$ cat config.mk
export PLATFORM = asap7
export DESIGN_NAME = inst_fetch_flat
export DESIGN_NICKNAME = d
export VERILOG_FILES = /design/src/rtl/inst_fetch_pkg.sv /design/src/rtl/inst_fetch_if.sv /design/src/rtl/inst_fetch_fifo.sv /design/src/rtl/inst_fetch.sv /design/src/flat_wrapper.sv
export SDC_FILE = /design/constraint.sdc
export NUM_CORES = 1
export LEC_CHECK = 0
export BUFFER_PORTS_ARGS = -buffer_cell BUFx2_ASAP7_75t_R
export CAP_MARGIN = 20
export CORE_UTILIZATION = 55
export CORNER = BC
export CTS_CLUSTER_DIAMETER = 20
export DETAILED_ROUTE_END_ITERATION = 8
export PLACE_DENSITY = 0.81
export SYNTH_ARGS = -nofsm -noshare
export SYNTH_HDL_FRONTEND = slang
export SYNTH_SLANG_ARGS = --single-unit
export TNS_END_PERCENT = 5
$ cat constraint.sdc
# times in ps, capacitances in fF
create_clock -name clk -period 200 [get_ports clk]
set_input_delay 20 -clock clk [delete_from_list [all_inputs] [get_ports clk]]
set_output_delay 20 -clock clk [all_outputs]
set_load 5 [all_outputs]
$ cat src/rtl/inst_fetch_pkg.sv
// Shared definitions for the instruction-fetch stage and the decoder.
// Holds the instruction word width and the field positions inside an instruction
// word (cond[15:14] op[13:10] rd[9:7] rs1[6:4] rs2[3:1], imm7[6:0]), plus a
// helper that sizes occupancy/credit counters for a given queue depth.
package inst_fetch_pkg;

   localparam int INST_W   = 16;

   localparam int COND_MSB = 15;
   localparam int COND_LSB = 14;
   localparam int OP_MSB   = 13;
   localparam int OP_LSB   = 10;
   localparam int RD_MSB   = 9;
   localparam int RD_LSB   = 7;
   localparam int RS1_MSB  = 6;
   localparam int RS1_LSB  = 4;
   localparam int RS2_MSB  = 3;
   localparam int RS2_LSB  = 1;
   localparam int IMM7_MSB = 6;
   localparam int IMM7_LSB = 0;

   // Counter width able to hold 0..depth inclusive.
   function automatic int cnt_w(input int depth);
      return $clog2(depth) + 1;
   endfunction

endpackage

$ cat src/rtl/inst_fetch_if.sv
// Bundle of the fetch stage's external handshakes:
//   imem_*     : request/grant plus in-order read-data return from instruction memory
//   redirect_* : branch redirect from execute
//   inst*      : valid/ready instruction + PC toward the decoder
// Modports: master = fetch stage, slave = environment (memory, execute, decoder).
interface inst_fetch_if #(
   parameter int ADDR_W = 8
);
   import inst_fetch_pkg::*;

   logic                imem_req;
   logic [ADDR_W-1:0]   imem_addr;
   logic                imem_gnt;
   logic                imem_rvalid;
   logic [INST_W-1:0]   imem_rdata;
   logic                redirect_valid;
   logic [ADDR_W-1:0]   redirect_pc;
   logic                inst_valid;
   logic                inst_ready;
   logic [INST_W-1:0]   inst;
   logic [ADDR_W-1:0]   inst_pc;

   modport master (
      output imem_req, imem_addr, inst_valid, inst, inst_pc,
      input  imem_gnt, imem_rvalid, imem_rdata, redirect_valid, redirect_pc, inst_ready
   );

   modport slave (
      input  imem_req, imem_addr, inst_valid, inst, inst_pc,
      output imem_gnt, imem_rvalid, imem_rdata, redirect_valid, redirect_pc, inst_ready
   );

endinterface

$ cat src/rtl/inst_fetch_fifo.sv
// Prefetch FIFO: DEPTH entries of W bits, synchronous flush, full/empty/count.
// Ports: clk, rst_n (sync, active-low), flush, push/wdata, pop/rdata, full, empty, count.
// Push and pop in the same cycle on a full FIFO is allowed; the popped slot is reused.
// Storage is not reset; only pointers and count are.
module inst_fetch_fifo
   import inst_fetch_pkg::*;
#(
   parameter int W     = 24,
   parameter int DEPTH = 2
) (
   input  logic                      clk,
   input  logic                      rst_n,
   input  logic                      flush,
   input  logic                      push,
   input  logic [W-1:0]              wdata,
   input  logic                      pop,
   output logic [W-1:0]              rdata,
   output logic                      full,
   output logic                      empty,
   output logic [cnt_w(DEPTH)-1:0]   count
);
   localparam int PW = $clog2(DEPTH);
   localparam int CW = cnt_w(DEPTH);

   logic [PW-1:0] wr_ptr_q, wr_ptr_d;
   logic [PW-1:0] rd_ptr_q, rd_ptr_d;
   logic [CW-1:0] count_q, count_d;
   logic [W-1:0]  mem_q [DEPTH];
   logic          do_push, do_pop;

   always_comb begin
      do_push  = push && !flush && (!full || pop);
      do_pop   = pop && !flush && !empty;
      wr_ptr_d = wr_ptr_q;
      rd_ptr_d = rd_ptr_q;
      count_d  = count_q;
      if (flush) begin
         wr_ptr_d = '0;
         rd_ptr_d = '0;
         count_d  = '0;
      end else begin
         if (do_push) wr_ptr_d = wr_ptr_q + PW'(1);
         if (do_pop)  rd_ptr_d = rd_ptr_q + PW'(1);
         count_d = count_q + CW'(do_push) - CW'(do_pop);
      end
   end

   always_ff @(posedge clk) begin
      if (!rst_n) begin
         wr_ptr_q <= '0;
         rd_ptr_q <= '0;
         count_q  <= '0;
      end else begin
         wr_ptr_q <= wr_ptr_d;
         rd_ptr_q <= rd_ptr_d;
         count_q  <= count_d;
      end
   end

   always_ff @(posedge clk) begin
      if (do_push) mem_q[wr_ptr_q] <= wdata;
   end

   assign rdata = mem_q[rd_ptr_q];
   assign full  = (count_q == CW'(DEPTH));
   assign empty = (count_q == '0);
   assign count = count_q;

endmodule

$ cat src/rtl/inst_fetch.sv
// Instruction-fetch stage: owns the PC, issues word reads to instruction memory,
// buffers returned words with their PC in a prefetch FIFO and hands them to the
// decoder over valid/ready. A branch redirect restarts fetch at a new PC, clears the
// FIFO and marks every in-flight read as stale so its data is dropped on return.
// Ports: clk, rst_n (sync, active-low), bus (inst_fetch_if.master: imem request/
// response, redirect, decoder handshake).
module inst_fetch
   import inst_fetch_pkg::*;
#(
   parameter int ADDR_W   = 8,
   parameter int DEPTH    = 2,
   parameter int RESET_PC = 0
) (
   input  logic         clk,
   input  logic         rst_n,
   inst_fetch_if.master bus
);
   localparam int CW = cnt_w(DEPTH);
   localparam int PW = $clog2(DEPTH);
   localparam int EW = INST_W + ADDR_W;

   logic [ADDR_W-1:0] pc_q, pc_d;
   logic [CW-1:0]     out_q, out_d;     // reads granted, data not yet returned
   logic [CW-1:0]     disc_q, disc_d;   // of those, how many are stale
   logic [ADDR_W-1:0] pcq_q [DEPTH];    // PC of each outstanding read, oldest first
   logic [PW-1:0]     pcq_wr_q, pcq_wr_d;
   logic [PW-1:0]     pcq_rd_q, pcq_rd_d;

   logic [CW-1:0]     fifo_cnt;
   logic              fifo_full, fifo_empty;
   logic [EW-1:0]     fifo_rdata;
   logic              credit, issue, rsp, keep, pop;

   always_comb begin
      // Credit counts FIFO slots already used plus slots reserved by in-flight
      // reads (stale ones included), so a returning word always has room.
      credit   = ({1'b0, fifo_cnt} + {1'b0, out_q}) < (CW+1)'(DEPTH);
      issue    = bus.imem_req && bus.imem_gnt;
      // rvalid with nothing outstanding is a protocol error; ignore the data.
      rsp      = bus.imem_rvalid && (out_q != '0);
      keep     = rsp && !bus.redirect_valid && (disc_q == '0);
      pop      = bus.inst_valid && bus.inst_ready;

      pc_d     = pc_q;
      disc_d   = disc_q;
      pcq_wr_d = pcq_wr_q;
      pcq_rd_d = pcq_rd_q;
      if (issue) begin
         pc_d     = pc_q + ADDR_W'(1);
         pcq_wr_d = pcq_wr_q + PW'(1);
      end
      if (rsp) pcq_rd_d = pcq_rd_q + PW'(1);
      out_d = out_q + CW'(issue) - CW'(rsp);

      if (bus.redirect_valid) begin
         // Everything still in flight after this edge is stale; a word
         // returning in this very cycle is dropped right now.
         pc_d   = bus.redirect_pc;
         disc_d = out_q + CW'(issue) - CW'(rsp);
      end else if (rsp && (disc_q != '0)) begin
         disc_d = disc_q - CW'(1);
      end
   end

   always_ff @(posedge clk) begin
      if (!rst_n) begin
         pc_q     <= ADDR_W'(RESET_PC);
         out_q    <= '0;
         disc_q   <= '0;
         pcq_wr_q <= '0;
         pcq_rd_q <= '0;
      end else begin
         pc_q     <= pc_d;
         out_q    <= out_d;
         disc_q   <= disc_d;
         pcq_wr_q <= pcq_wr_d;
         pcq_rd_q <= pcq_rd_d;
      end
   end

   always_ff @(posedge clk) begin
      if (issue) pcq_q[pcq_wr_q] <= pc_q;
   end

   inst_fetch_fifo #(
      .W     (EW),
      .DEPTH (DEPTH)
   ) u_fifo (
      .clk   (clk),
      .rst_n (rst_n),
      .flush (bus.redirect_valid),
      .push  (keep),
      .wdata ({bus.imem_rdata, pcq_q[pcq_rd_q]}),
      .pop   (pop),
      .rdata (fifo_rdata),
      .full  (fifo_full),
      .empty (fifo_empty),
      .count (fifo_cnt)
   );

   // Outputs are held quiet while reset is asserted and during a redirect cycle.
   assign bus.imem_req   = rst_n && !bus.redirect_valid && credit;
   assign bus.imem_addr  = bus.imem_req ? pc_q : '0;
   assign bus.inst_valid = rst_n && !bus.redirect_valid && !fifo_empty;
   assign bus.inst       = fifo_empty ? '0 : fifo_rdata[EW-1 -: INST_W];
   assign bus.inst_pc    = fifo_empty ? '0 : fifo_rdata[ADDR_W-1:0];

   a_out_bound:  assert property (@(posedge clk) disable iff (!rst_n) out_q <= CW'(DEPTH));
   a_disc_bound: assert property (@(posedge clk) disable iff (!rst_n) disc_q <= out_q);
   a_no_orphan:  assert property (@(posedge clk) disable iff (!rst_n) bus.imem_rvalid |-> (out_q != '0));
   a_no_ovf:     assert property (@(posedge clk) disable iff (!rst_n) keep |-> (!fifo_full || pop));

endmodule

$ cat src/flat_wrapper.sv
// flat-port wrapper written by rule: the top's interface ports become plain ports
module inst_fetch_flat import inst_fetch_pkg::*;
#(
   parameter int ADDR_W   = 8,
   parameter int DEPTH    = 2,
   parameter int RESET_PC = 0
)
  (clk, rst_n, bus_imem_req, bus_imem_addr, bus_inst_valid, bus_inst, bus_inst_pc, bus_imem_gnt, bus_imem_rvalid, bus_imem_rdata, bus_redirect_valid, bus_redirect_pc, bus_inst_ready);
  inst_fetch_if #(.ADDR_W(ADDR_W)) bus_i ();
  input  logic clk;
  input  logic rst_n;
  output wire logic [$bits(bus_i.imem_req)-1:0] bus_imem_req;
  output wire logic [$bits(bus_i.imem_addr)-1:0] bus_imem_addr;
  output wire logic [$bits(bus_i.inst_valid)-1:0] bus_inst_valid;
  output wire logic [$bits(bus_i.inst)-1:0] bus_inst;
  output wire logic [$bits(bus_i.inst_pc)-1:0] bus_inst_pc;
  input wire logic [$bits(bus_i.imem_gnt)-1:0] bus_imem_gnt;
  input wire logic [$bits(bus_i.imem_rvalid)-1:0] bus_imem_rvalid;
  input wire logic [$bits(bus_i.imem_rdata)-1:0] bus_imem_rdata;
  input wire logic [$bits(bus_i.redirect_valid)-1:0] bus_redirect_valid;
  input wire logic [$bits(bus_i.redirect_pc)-1:0] bus_redirect_pc;
  input wire logic [$bits(bus_i.inst_ready)-1:0] bus_inst_ready;
  assign bus_imem_req = bus_i.imem_req;
  assign bus_imem_addr = bus_i.imem_addr;
  assign bus_inst_valid = bus_i.inst_valid;
  assign bus_inst = bus_i.inst;
  assign bus_inst_pc = bus_i.inst_pc;
  assign bus_i.imem_gnt = bus_imem_gnt;
  assign bus_i.imem_rvalid = bus_imem_rvalid;
  assign bus_i.imem_rdata = bus_imem_rdata;
  assign bus_i.redirect_valid = bus_redirect_valid;
  assign bus_i.redirect_pc = bus_redirect_pc;
  assign bus_i.inst_ready = bus_inst_ready;
  inst_fetch #(.ADDR_W(ADDR_W), .DEPTH(DEPTH), .RESET_PC(RESET_PC)) u_core (.clk(clk), .rst_n(rst_n), .bus(bus_i));
endmodule
==> results of run 1 <==
-- worst max path at each step --
stage / depth (start not counted) / slack (ps) / to / from
5_1_grt: 6 / -21 / bus_imem_addr[3] / u_core.out_q[1]$_SDFF_PN0_
6_report: 6 / -13 / bus_imem_addr[3] / u_core.out_q[1]$_SDFF_PN0_
3_5_place_dp: 7 / 4 / u_core.pcq_q[0][5]$_DFFE_PP_ / u_core.out_q[1]$_SDFF_PN0_
3_3_place_gp: 7 / 8 / u_core.pc_q[5]$_SDFFE_PN0P_ / u_core.out_q[1]$_SDFF_PN0_
2_1_floorplan: 7 / 4 / u_core.u_fifo.mem_q[1][12]$_DFFE_PP_ / u_core.out_q[0]$_SDFF_PN0_
4_1_cts: 6 / -13 / bus_imem_addr[4] / u_core.out_q[1]$_SDFF_PN0_
-- routing by layer --
metal	routed length (um)	global-route usage, %	part of all wire, %
M7	0	0	0
M6	0	0	0
M5	19	2.52	1.9
M4	86	2.78	8.4
M3	509	18.1	50
M2	407	18.4	40
-- flip-flops by register name, summed over array words and instances, names as in the netlist, named ones only --
name / cells
u_core.pcq_rd_q: 1
u_core.pcq_q: 16
u_core.u_fifo.wr_ptr_q: 1
u_core.u_fifo.mem_q: 48
u_core.out_q: 2
u_core.pc_q: 8
u_core.u_fifo.count: 2
u_core.pcq_wr_q: 1
u_core.disc_q: 2
u_core.u_fifo.rd_ptr_q: 1
-- cells in the mapped netlist --
library cell | instances | area (um2)
OR2x2 | 2 | 0.175
AO32x1 | 5 | 0.583
NAND2x2 | 1 | 0.146
AND5x1 | 2 | 0.233
BUFx4f | 2 | 0.233
AOI211x1 | 3 | 0.525
OR5x1 | 1 | 0.117
AND2x2 | 12 | 1.05
BUFx6f | 5 | 0.729
OA211x2 | 27 | 3.15
AO211x2 | 2 | 0.467
OAI21x1 | 2 | 0.233
BUFx12f | 2 | 0.525
BUFx3 | 6 | 0.525
AO21x1 | 9 | 0.787
AND2x4 | 3 | 0.437
NAND2x1 | 98 | 8.57
INVx2 | 2 | 0.117
INVx1 | 49 | 2.14
AOI21x1 | 5 | 0.583
NOR2x1 | 7 | 0.612
OR3x1 | 5 | 0.437
XNOR2x2 | 3 | 0.481
AND4x1 | 5 | 0.510
DFFHQNx1 | 84 | 24.5
OA21x2 | 85 | 8.68
BUFx2 | 15 | 1.09
OR4x1 | 3 | 0.306
AND3x1 | 9 | 0.787
-- cell usage in the layout, fill, tap and decap left out, types with 2 or more instances in the layout --
master	count
INVx1	49
BUFx4f	7
NAND2x2	3
NOR2x1	7
AOI211x1	3
DFFHQNx1	84
AND4x1	5
AOI21x1	5
BUFx24	2
AND5x1	2
NAND2x1	96
AO211x2	2
AND3x1	9
XNOR2x2	3
OA211x2	27
BUFx2	84
INVx3	2
AO32x1	5
BUFx6f	36
OR2x2	2
OA21x2	85
AND2x4	3
AND2x2	12
OR4x1	3
OR3x1	5
OAI21x1	2
AO21x1	9
BUFx3	22
-- critical path, stage by stage (launching register included) --
cell and delay, ps:
DFFHQNx1 43, BUFx3 17, OA211x2 29, NAND2x2 13, INVx3 10, AND2x2 16, BUFx4f 15
-- logic make-up after synthesis --
| family | after synthesis | share of synthesized area, % |
|---|---|---|
| AO/OA/AOI/OAI | 138 | 25.5 |
| AND/OR/NAND/NOR | 148 | 22.8 |
| XOR/XNOR | 3 | 0.819 |
| flip-flops | 84 | 41.7 |
| buffers and inverters | 81 | 9.14 |
-- power by group --
group,internal [W],switching (W)
registers,0.000798,0.0000808
clock network,0.000231,0.000214
logic,0.000224,0.000133
total,0.00125,0.000427
-- stage by stage --
step	hold slack [ps]	power, W	instances	TNS (ps)	worst slack [ps]
final	3.11	0.00168	651	-173	-13.0
after global routing	0.943	0.00173	651	-453	-20.8
after CTS	2.24	0.00168	650	-156	-12.9
after detailed placement	37.2	0.00123	583	0	3.99
after global placement	37.3	0.00123	583	0	8.15
after floorplan	23.4	0.00119	454	0	3.97
-- timing repair --
item / CTS / global route
setup buffers: 6 / 1
hold endpoints to repair: 45 / 0
pin swaps: 3 / 2
resized for setup: 99 / 2
gates cloned: 1 / 0
hold buffers: 45 / 0
setup endpoints to repair: 34 / 60
-- layout make-up --
class	count	area, um2
Timing Repair Buffer	138	13.3
Clock inverter	1	0.0729
Multi-Input combinational cell	289	29.0
Inverter	51	2.27
Sequential cell	84	24.5
Clock buffer	14	1.88
Tap cell	74	2.16
Fill cell	513	29.3
==> out/results.ini, run 1 <==
[grt]
grt_max_degree = 49
grt_pass1_vias = 4093
grt_pass1_wl_mm = 1.74
gr-total-overflow = 0
gr-usage-all-layers_pct = 8.59

[timing]
maxSlewViolCount = 0
min_period_ps = 213
min_period_over_period_pct = 107
hold_viol = 0
maxSlewHeadroom_pct = 68.6
worst_pin_slew_ps = 101
max_freq_ghz = 4.69
setup_ws_ps = -13.0
fin_skew_ps = 4.76
rsz0062_at_grt = true
setup_viol = 34

[worst_hold_path]
hold_path_class = input pin to register
worstHoldPathCells = 3
min_to = u_core.disc_q[0]$_SDFFE_PN0P_
min-delay-start = bus_imem_rvalid

[setup_path]
crit_path_end_kind = primary output
reg2reg_depth = 7
crit_path_start_kind = register
crit_type = register to primary output
required_ps = 180
reg2reg_from = u_core.out_q[1]$_SDFF_PN0_
cp_data_arrival_time_ps = 193
r2r-end = u_core.u_fifo.mem_q[0][11]$_DFFE_PP_
reg2reg_slack_ps = 1
path_max_fanout = 7

[routing]
wire_per_inst_um = 1.57
vias = 4123
drc = 0
drt_pass1_iterations = 3
drtAntennaViolNets = 0
drt_iter0_markers = 65
routed_wirelength_mm = 1.02
avgViaCountPerCell = 6.33

[synthesis]
yosysUniqueCellTypes = 29
synthCells = 454
syn-cell-area_um2 = 58.7
yosys_warnings = 1
avgSynthCellArea_um2 = 0.129
ys_ff_latch = 84
yosysSeqAreaShare_pct = 41.7
synthesis.nets = 484

[cts]
cts_tree = done
numCtsBuffers = 9
clkLatencyLatePin_ps = 48
path_clk_slew_ps = 30
cts_max_path_buffers = 2
clock_sinks = 84
clockRootBuffer = BUFx2
htreeDepth = 3

[power_and_ir_drop]
p_leak_nw = 52.1
ir_worst_vdd_uv = 9100
p_per_area_nw_per_um2 = 23000

[layout]
syn_to_final_growth_pct = 24.6
stdcell_area_um2 = 73.2
drive_gt1_share_pct = 50.6
insertedDiodeCount = 0
final_util_pct = 71.4
nets = 603

[placement]
dpl.hpwl_um = 700
gp_congestion = 0.519
placed_area_um2 = 64.8
numPortBuffers = 63

[die]
initial_core_util_pct = 57.3
die_area_um2 = 152
io_pins = 64
die_height_um = 12.3
core-area_um2 = 102
row_count = 37
dieWidth_um = 12.3

[flow_run]
cap_violations = 0

[outcome]
violations = setup timing
status = complete, but fails checks

Power figures use the tool's default switching activity.
==> run 2: changes to the inputs <==
Settings changed: SKIP_CTS_REPAIR_TIMING set to 1.
==> run 2 against run 1 <==
Effect of this change:
- the run still ends with setup timing unresolved
- combinational power about the same
- critical path depth is the same
- worst hold slack lost 0.053 ps
- sequential power is essentially flat
==> out/results.ini, run 2 (same netlist as run 1, synthesis figures left out) <==
[grt]
gr-usage-all-layers_pct = 7.89  ; -0.70 points
grt_pass1_vias = 3758  ; -8.2%
gr-total-overflow = 0  ; unchanged
grt_pass1_wl_mm = 1.60  ; -8.5%
grt_max_degree = 49  ; unchanged

[layout]
syn_to_final_growth_pct = 21.9
regMostFlops = u_core.u_fifo.mem_q
nets = 603  ; unchanged
largest_register_ffs = 48  ; unchanged
fillers = 525  ; +2.3%
layout_common_cells = 97 x NAND2x1, 97 x BUFx2, 85 x OA21x2, 84 x DFFHQNx1, 49 x INVx1
top_regs = u_core.u_fifo.mem_q: 48 flops, u_core.pcq_q: 16 flops, u_core.pc_q: 8 flops
stdcell_count = 651  ; unchanged
drive_gt1_share_pct = 50.4  ; -0.17 points
insertedDiodeCount = 0  ; unchanged

[placement]
numPortBuffers = 63  ; unchanged
dpl.hpwl_um = 700  ; unchanged
gp_congestion = 0.519  ; unchanged
dp_cells = 583  ; unchanged

[power_and_ir_drop]
p_per_area_nw_per_um2 = 23500  ; +2.1%
ir_worst_vdd_uv = 9060  ; -0.48%
total_power_w = 0.00168  ; about the same
p_leak_nw = 49.2  ; -5.5%

[worst_hold_path]
hold_path_class = input pin to register

[cts]
clockRootBuffer = BUFx2
clkLatencyLatePin_ps = 48  ; about the same
path_clk_slew_ps = 30  ; about the same
cts_tree = done
clock_sinks = 84  ; unchanged
numCtsBuffers = 9  ; unchanged
cts_max_path_buffers = 2  ; unchanged
htreeDepth = 3  ; unchanged

[routing]
vias = 4122  ; -0.024%
drc = 0  ; unchanged
drt_pass1_iterations = 3  ; unchanged
drt_iter0_markers = 56  ; -14%
routed_wirelength_mm = 1.00  ; -2.2%
avgViaCountPerCell = 6.33  ; about the same
wire_per_inst_um = 1.54  ; -2.2%
drtAntennaViolNets = 0  ; unchanged

[outcome]
violations = setup timing
status = complete, but fails checks

[timing]
maxSlewViolCount = 0  ; unchanged
setup_ws_ps = -13.9  ; -0.886 ps
maxSlewHeadroom_pct = 68.6  ; about the same
max_freq_ghz = 4.67  ; -0.41%
rsz0062_at_grt = true
fin_skew_ps = 4.65  ; -0.114 ps
hold_viol = 0  ; unchanged
setup_viol = 34  ; unchanged
worst_pin_slew_ps = 101  ; -0.0347 ps
min_period_ps = 214  ; +0.886 ps
min_period_over_period_pct = 107  ; +0.44 points
whs_ps = 3.06  ; -0.0525 ps

[setup_path]
path_cells = BUFx3 -> OA211x2 -> NAND2x2 -> BUFx3 -> NOR2x1 -> BUFx3
path_max_fanout = 3  ; -4
required_ps = 180  ; about the same
crit_path_end_kind = primary output
cpPeakStageDelay_ps = 43  ; about the same
cp_data_arrival_time_ps = 194  ; about the same
crit_buf_inv = 3  ; unchanged
cp_common_cell = BUFx3
crit_type = register to primary output
crit_path_start_kind = register
cp_slowest_cell = DFFHQNx1
path_delay_family = buffers and inverters

[die]
row_count = 37  ; unchanged
io_pins = 64  ; unchanged
initial_core_util_pct = 57.3  ; unchanged
core-area_um2 = 102  ; unchanged
dieWidth_um = 12.3  ; unchanged
die_area_um2 = 152  ; unchanged
die_height_um = 12.3  ; unchanged

[flow_run]
cap_violations = 0  ; unchanged

## run 2: worst paths after layout
kind / startpoint / to / slack (ps) / cells past startpoint
max reg2reg: u_core.out_q[1]$_SDFF_PN0_ / u_core.u_fifo.mem_q[1][17]$_DFFE_PP_ / -0.09 / 7
min reg2reg: u_core.pcq_q[0][0]$_DFFE_PP_ / u_core.pcq_q[0][0]$_DFFE_PP_ / 39 / 1
min: bus_imem_rvalid / u_core.disc_q[0]$_SDFFE_PN0P_ / 3 / 3
max: u_core.out_q[1]$_SDFF_PN0_ / bus_imem_addr[7] / -14 / 6
## run 2: metal layers
layer	wire length (um)	vias to the layer above	GRT usage [%]
M1	-	1740	-
M2	405	2181	17.3
M3	493	168	15.7
M4	76	33	2.80
M5	24	0	2.87
M6	0	0	0
M7	0	-	0
## run 2: worst register-to-register path, delay by kind of cell (launching register included)
kind / cells / stage delay [ps]
and+or+nand+nor: 3 / 70
DFF: 1 / 43
AOI/OAI and AO/OA: 2 / 43
buffers and inverters: 2 / 36
## run 2: stage by stage
step	utilization (%)	instance area, um2	TNS [ps]	setup WS, ps
after global placement	63.2	64.8	0	8.15
after detailed placement	63.2	64.8	0	3.99
after floorplan	-	58.7	0	3.97
after global routing	69.9	71.6	-659	-21.6
after CTS	65.1	66.7	-809	-27.1
final	69.9	71.6	-323	-13.9
## run 2: report_power, final
| part | switching (W) | internal (W) | leakage, nW | total [W] |
|---|---|---|---|---|
| sequential | 0.0000807 | 0.000798 | 12.3 | 0.000879 |
| combinational | 0.000132 | 0.000223 | 35.3 | 0.000356 |
| clock | 0.000214 | 0.000231 | 1.61 | 0.000445 |
## run 2: cell type report
cell class	count	area, um2	share of cell area, %
Sequential cell	84	24.5	34.2
Multi-Input combinational cell	289	28.9	40.4
Inverter	51	2.27	3.18
Tap cell	74	2.16	3.01
Timing Repair Buffer	138	11.8	16.5
Clock buffer	14	1.88	2.63
Clock inverter	1	0.0729	0.102
